$ cat config.mk
export PLATFORM = ihp-sg13g2
export DESIGN_NAME = alu_seq_ctrl
export DESIGN_NICKNAME = d
export VERILOG_FILES = /design/src/rtl/alu_seq_ctrl.sv
export SDC_FILE = /design/constraint.sdc
export NUM_CORES = 1
export LEC_CHECK = 0
export ABC_AREA = 1
export BUFFER_PORTS_ARGS = -buffer_cell sg13g2_buf_2
export CAP_MARGIN = 10
export CELL_PAD_IN_SITES_DETAIL_PLACEMENT = 0
export CELL_PAD_IN_SITES_GLOBAL_PLACEMENT = 1
export CORE_UTILIZATION = 38
export DETAILED_ROUTE_END_ITERATION = 12
export PLACE_DENSITY_LB_ADDON = 0.1
export SETUP_SLACK_MARGIN = 0.3
export SKIP_CTS_REPAIR_TIMING = 1
export SYNTH_ARGS = -nofsm -noshare
export SYNTH_HDL_FRONTEND = slang
export SYNTH_SLANG_ARGS = --single-unit
$ cat constraint.sdc
create_clock -name clk -period 1.2 [get_ports clk]
set_input_delay 0.24 -clock clk [delete_from_list [all_inputs] [get_ports clk]]
set_output_delay 0.24 -clock clk [all_outputs]
set_load 0.01 [all_outputs]
$ cat src/rtl/alu_seq_ctrl.sv
// Request sequencer wrapping an external 32-bit ALU: single-cycle pass-through ops
// plus an iterative shift-add unsigned multiply built from one ALU ADD per step.
module alu_seq_ctrl #(
  parameter int unsigned MUL_MAX_ITER = 32
) (
  input  logic        clk,
  input  logic        rst,
  input  logic        req_valid,
  output logic        req_ready,
  input  logic [3:0]  req_op,
  input  logic [31:0] req_a,
  input  logic [31:0] req_b,
  input  logic        req_cin,
  output logic        rsp_valid,
  input  logic        rsp_ready,
  output logic [31:0] rsp_result,
  output logic        rsp_cout,
  output logic        rsp_err,
  output logic        busy,
  output logic [2:0]  alu_opcode,
  output logic [31:0] alu_a,
  output logic [31:0] alu_b,
  output logic        alu_cin,
  input  logic [31:0] alu_result,
  input  logic        alu_cout
);

  localparam int unsigned DW  = 32;
  localparam int unsigned OPW = 3;
  localparam int unsigned IW  = $clog2(MUL_MAX_ITER + 1);

  localparam logic [3:0]     OP_MUL = 4'd8;
  localparam logic [OPW-1:0] OP_ADD = 3'b111;

  typedef enum logic [1:0] {
    S_IDLE,
    S_EXEC,
    S_MUL,
    S_RESP
  } state_e;

  state_e         state_q, state_d;
  logic [OPW-1:0] op_q, op_d;
  logic [DW-1:0]  a_q, a_d;        // operand A; doubles as the shifting multiplicand
  logic [DW-1:0]  b_q, b_d;        // operand B; doubles as the shifting multiplier
  logic           cin_q, cin_d;
  logic [DW-1:0]  acc_q, acc_d;
  logic           lost_q, lost_d;
  logic           ovf_q, ovf_d;
  logic [IW-1:0]  iter_q, iter_d;
  logic           rsp_valid_q, rsp_valid_d;
  logic [DW-1:0]  rsp_result_q, rsp_result_d;
  logic           rsp_cout_q, rsp_cout_d;
  logic           rsp_err_q, rsp_err_d;

  // State and datapath registers
  always_ff @(posedge clk) begin
    if (rst) begin
      state_q      <= S_IDLE;
      op_q         <= '0;
      a_q          <= '0;
      b_q          <= '0;
      cin_q        <= 1'b0;
      acc_q        <= '0;
      lost_q       <= 1'b0;
      ovf_q        <= 1'b0;
      iter_q       <= '0;
      rsp_valid_q  <= 1'b0;
      rsp_result_q <= '0;
      rsp_cout_q   <= 1'b0;
      rsp_err_q    <= 1'b0;
    end else begin
      state_q      <= state_d;
      op_q         <= op_d;
      a_q          <= a_d;
      b_q          <= b_d;
      cin_q        <= cin_d;
      acc_q        <= acc_d;
      lost_q       <= lost_d;
      ovf_q        <= ovf_d;
      iter_q       <= iter_d;
      rsp_valid_q  <= rsp_valid_d;
      rsp_result_q <= rsp_result_d;
      rsp_cout_q   <= rsp_cout_d;
      rsp_err_q    <= rsp_err_d;
    end
  end

  // Next-state, datapath update and ALU drive
  always_comb begin
    state_d      = state_q;
    op_d         = op_q;
    a_d          = a_q;
    b_d          = b_q;
    cin_d        = cin_q;
    acc_d        = acc_q;
    lost_d       = lost_q;
    ovf_d        = ovf_q;
    iter_d       = iter_q;
    rsp_valid_d  = rsp_valid_q;
    rsp_result_d = rsp_result_q;
    rsp_cout_d   = rsp_cout_q;
    rsp_err_d    = rsp_err_q;
    alu_opcode   = '0;
    alu_a        = '0;
    alu_b        = '0;
    alu_cin      = 1'b0;

    unique case (state_q)
      S_IDLE: begin
        if (req_valid) begin
          op_d   = req_op[OPW-1:0];
          a_d    = req_a;
          b_d    = req_b;
          cin_d  = req_cin;
          acc_d  = '0;
          lost_d = 1'b0;
          ovf_d  = 1'b0;
          iter_d = '0;
          if (req_op < OP_MUL) begin
            state_d = S_EXEC;
          end else if (req_op == OP_MUL) begin
            state_d = S_MUL;
          end else begin
            rsp_result_d = '0;
            rsp_cout_d   = 1'b0;
            rsp_err_d    = 1'b1;
            rsp_valid_d  = 1'b1;
            state_d      = S_RESP;
          end
        end
      end

      S_EXEC: begin
        alu_opcode   = op_q;
        alu_a        = a_q;
        alu_b        = b_q;
        alu_cin      = cin_q;
        rsp_result_d = alu_result;
        rsp_cout_d   = (op_q == OP_ADD) & alu_cout;
        rsp_err_d    = 1'b0;
        rsp_valid_d  = 1'b1;
        state_d      = S_RESP;
      end

      S_MUL: begin
        // Multiplier exhausted (or iteration guard hit): the accumulator is the product
        if ((b_q == '0) || (iter_q == IW'(MUL_MAX_ITER))) begin
          rsp_result_d = acc_q;
          rsp_cout_d   = ovf_q;
          rsp_err_d    = 1'b0;
          rsp_valid_d  = 1'b1;
          state_d      = S_RESP;
        end else begin
          alu_opcode = OP_ADD;
          alu_a      = acc_q;
          alu_b      = b_q[0] ? a_q : '0;
          alu_cin    = 1'b0;
          acc_d      = alu_result;
          // A set multiplier bit whose partial product spilled past bit 31 overflows
          ovf_d      = ovf_q | (b_q[0] & (alu_cout | lost_q));
          lost_d     = lost_q | a_q[DW-1];
          a_d        = a_q << 1;
          b_d        = b_q >> 1;
          iter_d     = iter_q + IW'(1);
        end
      end

      S_RESP: begin
        if (rsp_ready) begin
          rsp_valid_d = 1'b0;
          state_d     = S_IDLE;
        end
      end

      default: begin
        state_d = S_IDLE;
      end
    endcase
  end

  assign req_ready  = (state_q == S_IDLE) && !rst;
  assign busy       = (state_q != S_IDLE);
  assign rsp_valid  = rsp_valid_q;
  assign rsp_result = rsp_result_q;
  assign rsp_cout   = rsp_cout_q;
  assign rsp_err    = rsp_err_q;

endmodule

* Yosys cells after proc, flatten, opt, wreduce, memory -nomap -nowiden
Index checks and enable logic that the tools add are counted.
Word-level totals: flip-flop bits (word level) 145, input bits 106, output and inout bits 105, logic and storage cells 94
Cells by class: add/sub/neg operators 1, $lt $le $gt $ge 1, equal/unequal tests 12, mux-type cells 49, bitwise logic cells 5, reduce and logical (&&, ||, !) cells 13
Operators with widths (number):
- $mux 32 | 13
- $pmux 32 s2 | 5
- $pmux 32 s3 | 1
- $logic_not 32->1 | 1
- $mux 1 | 15
- $mux 6 | 2
- $ne 2x2->1 const B | 6
- $pmux 6 s2 | 1
- $reduce_and 5->1 | 2
- $mux 2 | 4
- $pmux 2 s4 | 1
- $add 6x1->6 const B | 1
- $eq 6x6->1 const B | 1
- $pmux 1 s3 | 2
- $pmux 3 s2 | 1
- $reduce_and 3->1 | 2
- $eq 2x2->1 const B | 2
- $eq 4x4->1 const B | 1
- $lt 4x4->1 const B | 1
- $pmux 1 s2 | 2
- $pmux 1 s4 | 1
- $reduce_bool 2->1 | 2
- $eq 3x3->1 const B | 1
- $mux 3 | 1
- 9 further kinds | 12

* Longest topological paths before layout
Gate-level depths: netlist (run 1).
word-level depth 5, gate-level depth with buffers 15, mapped depth without buffers 11

* Least setup slack after synthesis (run 1)
Ideal clock, no wire load.
kind register to output, start point reg state_q[1], end point out alu_a[0], arrival time 0.914 ns, data required time 0.960 ns, path slack 0.046 ns, stages on the path, launching flop included 8, buffers on the path 3, cells stage by stage dfrbpq_1 > inv_1 > nor2_2 > buf_2 > buf_2 > buf_1 > nand3_1 > o21ai_1
Between the ends: longest elaborated chain between the ends 2, elaborated cells between the ends (all ways) 3
RTL lines:
- from (decl) | line 42 | state_e state_q, state_d;
- from (signal assigned) | line 73 | state_q <= state_d;
- $eq 2x2->1 or $eq 2x1->1 (tied branches) | line 109 | unique case (state_q)
- $pmux 32 s2 (*) | line 109
- to (decl) | line 21 | output logic [31:0] alu_a,
Mark *: on every way between the ends. The rest lies on a longest branch, timed or not.

* Worst setup path in the final report (run 1)
start point reg iter_q[1], end point out alu_a[17]
Between the ends: longest elaborated chain between the ends 4
RTL lines:
- from (decl) | line 50 | logic [IW-1:0] iter_q, iter_d;
- from (signal assigned) | line 81 | iter_q <= iter_d;
- $eq 6x6->1 | line 148 | if ((b_q == '0) || (iter_q == IW'(MUL_MAX_ITER))) begin
- $logic_or 1x1->1 | line 148
- $mux 32 | line 148
- $pmux 32 s2 | line 109
No other way between the ends.

==> impl_metrics.ini, run 1 <==
[power]
total_power_mw = 21.20
power_frac_comb_pct = 32.8
ir_drop_mv = 25.75
p_int_mw = 15.35
leakage_nw = 1232
seq_power_share_pct = 39.6
pwr-share-clk_pct = 27.6
powerDensity_nw_per_um2 = 931.3
power.share.switching_pct = 27.58
p_sw_mw = 5.846

[worst_setup_path]
slowest_stage = nand4_1
cp-end-kind = output port
path_max_fanout = 6
crit_path_start_kind = register
cp_common_cell = buf_8
reg2reg_from = iter_q[1]
reg2reg_slack_ns = -0.46
worst-path-buf-inv = 4
cp_num_cells = 9
crit_type = reg -> out
crit_chain = nor2_2, nand4_1, nor2b_2, buf_8, buf_1, buf_8, nand3_1, o21ai_1, buf_2
cp_top_family = simple AND/OR/NAND/NOR gates
crit_required_ns = 0.96
worst_path_largest_cell_delay_ns = 0.20
r2r_cells = 16
cp-endpoint = alu_a[17]
r2r_end = a_q[0]
cp.arrival_ns = 1.50
cp-startpoint = iter_q[1]

[timing]
fin_ws_ns = -0.5356
finalHoldViolCount = 0
worstMarginPinSlew_ns = 0.2042
clock_skew_ns = 0.01001
fin_crit_ns = 1.736
setup_violations = 210
slew-limit-headroom_pct = 91.86
timing.final.max_slew_violations = 0
grt_setup_unrepaired = true
drv_fanout = 1
fmax_mhz = 576.2
fin_crit_sh_pct = 144.6

[cells_and_area]
nets = 1826
final_cells = 1734
drive_gt1_share_pct = 26.47
diodes = 0
syn_to_final_growth_pct = 47.04
postLayoutCellArea_sq_um = 22760

[grt]
grt_max_degree = 17
antenna_found_initial = 0
grtUsageTotal_pct = 10.20
grt_pass1_vias = 9383
grt_pass1_wl_mm = 65.22
grt_overflow_total = 0

[drt]
dr_wl_metal4_um = 754
via_per_inst = 5.255
wirelength_mm = 44.06
routedWlPerCell_um = 25.41
wl_metal2_mm = 23.29
dr.max_layer_used = Metal5
dr.pass1.iters = 4
ant_nets = 0
vias = 9113
drc = 0
drt_iter0_markers = 580
route.metal3.wl_mm = 20.01

[status]
status = finished with violations
failed_checks = max-fanout violations, negative setup slack

[clock_network]
numCtsBuffers = 49
cts_max_level = 5
clkLatencyLatePin_ns = 0.38
path_clk_slew_ns = 0.03
cts_sinks = 145
cts_tree = done
clock_path_buffers = 3
cts_root_buf = buf_8

[die]
die_height_um = 236.8
nWellTaps = 0
dieArea_sq_um = 56090
core-area_sq_um = 40290
initial_core_util_pct = 38.42
dieWidth_um = 236.8
io_pins = 211
rows = 53

[yosys]
synth_top_area_share_pct = 45.90
synth.avg_cell_area_sq_um = 13.78
syn_inst = 1123
synth_warnings = 1
ys_seq_elements = 145
ys_seq_area_share_pct = 45.90
yosys.cell_types.count = 26
synth_ff_type = dfrbpq_1
synth_top_cell_by_area = dfrbpq_1
synthesis.area_sq_um = 15480
synth_area_leaders = dfrbpq_1 46%, a21oi_1 10%, nand2_1 9.3%

[placed_design]
dpl.cell_count = 1652
hpwl_mm = 35.93
dpl_cell_area_sq_um = 20320
portBuffers = 210
post-place-ws_ns = -0.4333
place.gp.congestion = 0.5693

[run]
drv_cap = 0

[worst_hold_path]
hp-class = in -> reg
min-delay-start = req_op[0]
==> Yosys cell counts (4+ instances only) <==
library cell	number
a21oi_1	176
a22oi_1	33
buf_1	51
buf_2	22
buf_4	12
buf_8	14
dfrbpq_1	145
inv_1	82
nand2_1	199
nand2_2	4
nand2b_1	4
nand3_1	93
nand4_1	30
nor2_1	98
nor2_2	5
nor2b_1	36
nor3_1	37
o21ai_1	72
==> kinds of logic (layout without fill, tap and decap cells) <==
family	count (synthesis)	in the layout	synth area share [%]
AND/OR/NAND/NOR	510	510	27.00
AO/OA/AOI/OAI	282	282	16.93
XOR/XNOR	1	1	0.09378
buffers and inverters	184	651	10.03
flip-flops	145	145	45.90
other	1	145	0.04689
==> final cells by class <==
type	count	area (sq um)
Fill cell	2375	17530
Sequential cell	145	7111
Multi-Input combinational cell	793	7025
Timing Repair Buffer	501	5496
Clock buffer	50	1511
Tie cell	145	1052
Inverter	85	482.6
Clock inverter	15	81.65
==> worst reg2reg max path: cells and delay by family (launching register included) <==
kind	cells	stage delay, ns
AO/OA/AOI/OAI	1	0.06
flip-flops	1	0.18
AND/OR/NAND/NOR	6	0.60
buffers and inverters	9	0.71
==> cell usage in the layout (no fill, tap or decap), drive strengths merged <==
master  netlist  final
buf          99    551
nand2       203    203
a21oi       176    176
tiehi         1    145
dfrbpq      145    145
nor2        103    103
inv          85    100
nand3        93     93
o21ai        72     72
nor2b        38     38
nor3         37     37
a22oi        33     33
nand4        30     30
nand2b        4      4
xnor2         1      1
nor4          1      1
a21o          1      1
and2          1      1
==> sequential cells by signal (all words and copies together) (netlist names) <==
register    flops
cin_q           1
ovf_q           1
state_q         2
rsp_valid       1
a_q            32
lost_q          1
rsp_err         1
rsp_cout        1
b_q            32
op_q            3
iter_q          6
rsp_result     32
acc_q          32
==> metrics by stage <==
step           hold WS (ns)  setup TNS [ns]  util (%)
2_1_floorplan        0.2632               0         -
3_3_place_gp         0.2818          -29.26     50.35
3_5_place_dp         0.2843          -36.57     50.42
4_1_cts             0.01798          -66.56     54.37
5_1_grt             0.01877          -98.28     56.49
6_report            0.04551          -78.73     56.49
==> power by group through the flow <==
stage / Combinational [mW] / Sequential [mW] / Clock (mW)
2_1_floorplan: 3.63 / 8.44 / 0
3_3_place_gp: 6.22 / 8.42 / 0
3_5_place_dp: 6.28 / 8.44 / 0
4_1_cts: 6.31 / 8.39 / 5.89
5_1_grt: 7.65 / 8.47 / 6.14
6_report: 6.95 / 8.40 / 5.85
==> routing by layer <==
layer | vias up | global-route usage, %
Metal2 | 4034 | 24.28
Metal1 | 4941 | -
Metal5 | - | 0
Metal3 | 136 | 17.02
Metal4 | 2 | 0.1936
==> worst min path at each step <==
| stage | endpoint | slack (ns) | depth (start not counted) |
|---|---|---|---|
| finish | op_q[0] | 0.05 | 3 |
| global route | acc_q[22] | 0.02 | 3 |
| CTS | acc_q[23] | 0.02 | 3 |
| detailed placement | rsp_result[16] | 0.28 | 2 |
| global placement | rsp_result[26] | 0.28 | 2 |
| floorplan | lost_q | 0.26 | 2 |
(Power assumes the default switching activity.)
==> run 2, diff against run 1 <==
--- a/config.mk
+++ b/config.mk
@@ -13,6 +13,7 @@
 export CORE_UTILIZATION = 38
 export DETAILED_ROUTE_END_ITERATION = 12
 export PLACE_DENSITY_LB_ADDON = 0.1
+export REMOVE_ABC_BUFFERS = 1
 export SETUP_SLACK_MARGIN = 0.3
 export SKIP_CTS_REPAIR_TIMING = 1
 export SYNTH_ARGS = -nofsm -noshare
==> run 2 against run 1 <==
Net effect: the run still ends with max-fanout violations, negative setup slack unresolved; critical path depth is 2 higher; sequential cell count did not move; sequential share of layout area fell by 4.3 points; worst setup slack better by 0.053 ns; final cell count grew 3.6%; first-iteration DRC count is 28% lower; count of clock-buffer cells in the layout fell by 1; total power rose by 18%; largest cell class is now multi-input gates.
==> impl_metrics.ini, run 2 (synthesis results as in run 1) <==
[status]
status = finished with violations
failed_checks = max-fanout violations, negative setup slack

[placed_design]
hpwl_mm = 34.45
place.gp.congestion = 0.5425
post-place-ws_ns = -0.2305
portBuffers = 210
dpl.cell_count = 1653

[clock_network]
path_clk_slew_ns = 0.03
numCtsBuffers = 49
clkLatencyLatePin_ns = 0.38
cts_tree = done
cts_root_buf = buf_8
cts_sinks = 145
clock_path_buffers = 3
cts_max_level = 5

[die]
die_height_um = 236.8
dieArea_sq_um = 56090
core-area_sq_um = 40290
io_pins = 211
dieWidth_um = 236.8
rows = 53
nWellTaps = 0
initial_core_util_pct = 38.42

[worst_setup_path]
crit_required_ns = 0.96
r2r_cells = 14
crit_path_start_kind = register
cp.arrival_ns = 1.44
path_max_fanout = 8
crit_type = reg -> out
cp-end-kind = output port

[drt]
wl_metal2_mm = 24.74
routedWlPerCell_um = 25.52
route.metal3.wl_mm = 20.21
ant_nets = 0
wirelength_mm = 45.86
drc = 0
vias = 9478
dr.pass1.iters = 4
via_per_inst = 5.274
dr_wl_metal4_um = 914
drt_iter0_markers = 418

[grt]
grt_pass1_vias = 9636
antenna_found_initial = 0
grt_max_degree = 17
grtUsageTotal_pct = 9.955
grt_overflow_total = 0
grt_pass1_wl_mm = 64.32

[timing]
fmax_mhz = 594.3
setup_violations = 211
worstMarginPinSlew_ns = 0.2562
fin_ws_ns = -0.4828
timing.final.max_slew_violations = 0
fin_crit_sh_pct = 140.2
grt_setup_unrepaired = true
slew-limit-headroom_pct = 89.78
finalHoldViolCount = 0
fin_crit_ns = 1.683
clock_skew_ns = 0.02284
drv_fanout = 1

[cells_and_area]
drive_gt1_share_pct = 44.07
syn_to_final_growth_pct = 72.43
diodes = 0
final_common_cell = buf_2
nets = 1890
multi_input_area_sq_um = 8201
final_cells = 1797
seq_area_sq_um = 7178
fillers = 2088
final_cell_mix = 212 x buf_2, 196 x buf_1, 145 x tiehi

[run]
drv_cap = 0

[worst_hold_path]
hp-class = in -> reg
hold_depth = 3

[power]
leakage_nw = 1093
total_power_mw = 25.08
powerDensity_nw_per_um2 = 939.5
ir_drop_mv = 12.26
## run 2: cell type report
cell class	count	area share, %
inverter	85	1.971
tie	145	3.943
sequential	145	26.89
timing repair buffer	565	30.52
clock buffer	49	5.636
clock inverter	15	0.3059
multi-input combinational	793	30.73
## run 2: report_power, final
group	switching, mW	total (mW)	internal [mW]
Clock	1.82	5.81	3.99
Combinational	4.79	10.7	5.93
Sequential	0.412	8.56	8.14
Total	7.02	25.1	18.1
## run 2: path summary, 6_finish.rpt
check                      start        end  slack [ns]
setup / recovery         b_q[17]  alu_a[25]       -0.48
hold / removal    alu_result[26]  acc_q[26]        0.04
setup reg to reg         b_q[12]    b_q[31]       -0.22
hold reg to reg           lost_q     lost_q        0.29
## run 2: layer usage
metal	global-route usage, %	part of all wire, %
Metal2	23.67	54
Metal3	16.70	44
Metal4	0.09295	2.0
Metal5	0	0
## run 2: critical path, cell delays in order (launching register included)
cell	delay [ns]
dfrbpq_1	0.19
nor2_2	0.05
nand2_2	0.05
nor2_2	0.04
nand2_2	0.03
nor2_2	0.04
nor2b_2	0.14
buf_8	0.13
buf_16	0.07
nand3_1	0.14
o21ai_1	0.07
buf_2	0.11
## run 2: metrics by stage
| step | instance area (sq um) | TNS (ns) | utilization (%) | hold WS, ns |
|---|---|---|---|---|
| final | 26690 | -51.97 | 66.24 | 0.03584 |
| after global routing | 26690 | -81.80 | 66.24 | -0.02592 |
| after CTS | 22060 | -61.25 | 54.76 | 0.02288 |
| after detailed placement | 20480 | -32.17 | 50.82 | 0.2766 |
| after global placement | 20480 | -29.58 | 50.82 | 0.2738 |
| after floorplan | 15450 | -391.28 | - | 0.2632 |
==> run 3, diff against run 2 <==
--- a/config.mk
+++ b/config.mk
@@ -10,9 +10,9 @@
 export CAP_MARGIN = 10
 export CELL_PAD_IN_SITES_DETAIL_PLACEMENT = 0
 export CELL_PAD_IN_SITES_GLOBAL_PLACEMENT = 1
-export CORE_UTILIZATION = 38
+export CORE_UTILIZATION = 42
 export DETAILED_ROUTE_END_ITERATION = 12
-export PLACE_DENSITY_LB_ADDON = 0.1
+export PLACE_DENSITY = 0.84
 export REMOVE_ABC_BUFFERS = 1
 export SETUP_SLACK_MARGIN = 0.3
 export SKIP_CTS_REPAIR_TIMING = 1
==> constraint.sdc (replaced) <==
create_clock -name clk -period 1.7 [get_ports clk]
set_input_delay 0.34 -clock clk [delete_from_list [all_inputs] [get_ports clk]]
set_output_delay 0.34 -clock clk [all_outputs]
set_load 0.01 [all_outputs]
==> run 3 against run 2 <==
Net effect: the run still ends with max-fanout violations, negative setup slack unresolved; wire length shrank 5.6%; global-route usage grew 0.40 points; highest routed layer is now Metal5; sequential cell count is the same; sequential share of layout area grew 2.6 points; clock skew shrank 0.017 ns; non-clock buffer count shrank 124; critical path depth grew 2; count of clock-buffer cells in the layout is the same; die area shrank 8.1%; clock power shrank 30%.
==> impl_metrics.ini, run 3 (synthesis results as in run 1) <==
[cells_and_area]
final_cell_mix = 237 x buf_2, 145 x tiehi, 134 x dfrbpq_1
postLayoutCellArea_sq_um = 24160
seq_area_sq_um = 7123
syn_to_final_growth_pct = 56.08
diodes = 0
drive_gt1_share_pct = 38.02
nets = 1766
fillers = 1849
final_common_cell = buf_2
multi_input_area_sq_um = 7838

[drt]
ant_nets = 0
dr.pass1.iters = 4
drc = 0
wirelength_mm = 43.28
routedWlPerCell_um = 25.87
via_per_inst = 5.452
vias = 9121
drt_iter0_markers = 586

[status]
failed_checks = max-fanout violations, negative setup slack
status = finished with violations

[placed_design]
dpl_cell_area_sq_um = 18870
post-place-ws_ns = 0.08108
place.gp.congestion = 0.5333
hpwl_mm = 32.60
portBuffers = 210

[grt]
grt_pass1_vias = 9203
grtUsageTotal_pct = 10.35
grt_max_degree = 17
antenna_found_initial = 0
grt_overflow_total = 0
grt_pass1_wl_mm = 61.77

[worst_setup_path]
crit_chain = nor2_1, nand2_1, nor2_1, nand2_2, nor2_2, nor2b_2, buf_8, buf_8, nand2_2, buf_8, buf_8, o21ai_1, buf_2
cp_top_family = simple AND/OR/NAND/NOR gates
r2r_cells = 19
crit_required_ns = 1.36
cp-startpoint = b_q[31]
slowest_stage = dfrbpq_2
cp_common_cell = buf_8
path_max_fanout = 4
r2r_end = iter_q[4]
worst-path-buf-inv = 5
crit_path_start_kind = register
reg2reg_from = b_q[31]
cp.arrival_ns = 1.49
worst_path_largest_cell_delay_ns = 0.19
crit_type = reg -> out
cp-end-kind = output port
reg2reg_slack_ns = -0.06

[power]
p_sw_mw = 4.551
seq_power_share_pct = 37.0
p_int_mw = 11.54
pwr-share-clk_pct = 25.4
power.share.switching_pct = 28.28
leakage_nw = 950.2
ir_drop_mv = 14.12
power_frac_comb_pct = 37.6
powerDensity_nw_per_um2 = 666.0

[worst_hold_path]
hold_depth = 3
whs_endpoint = acc_q[1]
min-delay-start = alu_result[1]
hp-class = in -> reg

[die]
dieWidth_um = 227.0
rows = 50
die_height_um = 227.0
initial_core_util_pct = 42.76
dieArea_sq_um = 51520
core-area_sq_um = 36200
nWellTaps = 0
io_pins = 211

[timing]
setup_violations = 82
fin_crit_sh_pct = 107.6
fin_tns_setup_ns = -4.943
grt_setup_unrepaired = true
worstMarginPinSlew_ns = 0.2385
timing.final.max_slew_violations = 0
finalHoldViolCount = 0
fin_crit_ns = 1.830
fin_ws_ns = -0.1296
drv_fanout = 1
clock_skew_ns = 0.005797
fmax_mhz = 546.6
slew-limit-headroom_pct = 90.49

[clock_network]
numCtsBuffers = 49
clkLatencyLatePin_ns = 0.37
path_clk_slew_ns = 0.03
cts_tree = done
cts_sinks = 145
clock_path_buffers = 3
cts_root_buf = buf_8
cts_max_level = 5

[run]
drv_cap = 0
## run 3: cell count changes in the layout (fill, tap and decap cells not counted), moves of 12 or more
cell and change:
a21oi_1 +13, a21oi_2 -13, buf_1 -87, buf_16 -12, buf_2 +25, buf_8 -46, dfrbpq_1 +30, dfrbpq_2 -30
nand2_1 +48, nand2_2 -48, nor2_1 +13, nor2_2 -13
## run 3: per-layer routing
layer	vias up	track usage (%)	wire, um
Metal1	4827	-	-
Metal2	4093	24.62	22520
Metal5	-	0	5
Metal3	198	17.21	19110
Metal4	3	0.3229	1651
## run 3: cell type report
cell class,count,area share [%]
multi-input combinational,793,32.44
tie,145,4.356
sequential,145,29.49
clock inverter,15,0.3380
inverter,85,2.095
timing repair buffer,441,25.05
clock buffer,49,6.226
## run 3: through the flow
stage	utilization, %	std cells	hold slack, ns	total power, mW
2_1_floorplan	-	1168	0.2632	7.891
3_3_place_gp	52.14	1554	0.2736	9.645
3_5_place_dp	52.14	1554	0.2771	9.693
6_report	66.74	1673	0.1595	16.09
5_1_grt	66.74	1673	0.1347	16.81
4_1_cts	56.52	1618	0.1311	13.79
## run 3: worst max-delay path by stage
stage	slack, ns	to	cells after the start
after global routing	-0.26	alu_opcode[1]	13
after global placement	0.09	alu_b[24]	12
after floorplan	-1.83	alu_b[31]	6
after detailed placement	0.08	rsp_result[9]	12
final	-0.13	alu_opcode[1]	13
after CTS	-0.32	alu_b[23]	12
## run 3: power groups by stage
| stage | sequential [mW] | combinational (mW) | clock, mW |
|---|---|---|---|
| floorplan | 5.97 | 1.92 | 0 |
| global placement | 5.95 | 3.70 | 0 |
| detailed placement | 5.97 | 3.72 | 0 |
| CTS | 5.93 | 3.74 | 4.11 |
| global route | 6.02 | 6.51 | 4.29 |
| finish | 5.96 | 6.05 | 4.08 |
## run 3: worst min-delay path, cell delays in order
cell and delay [ns]:
buf_2 0.06, nand2_1 0.05, a21oi_2 0.05
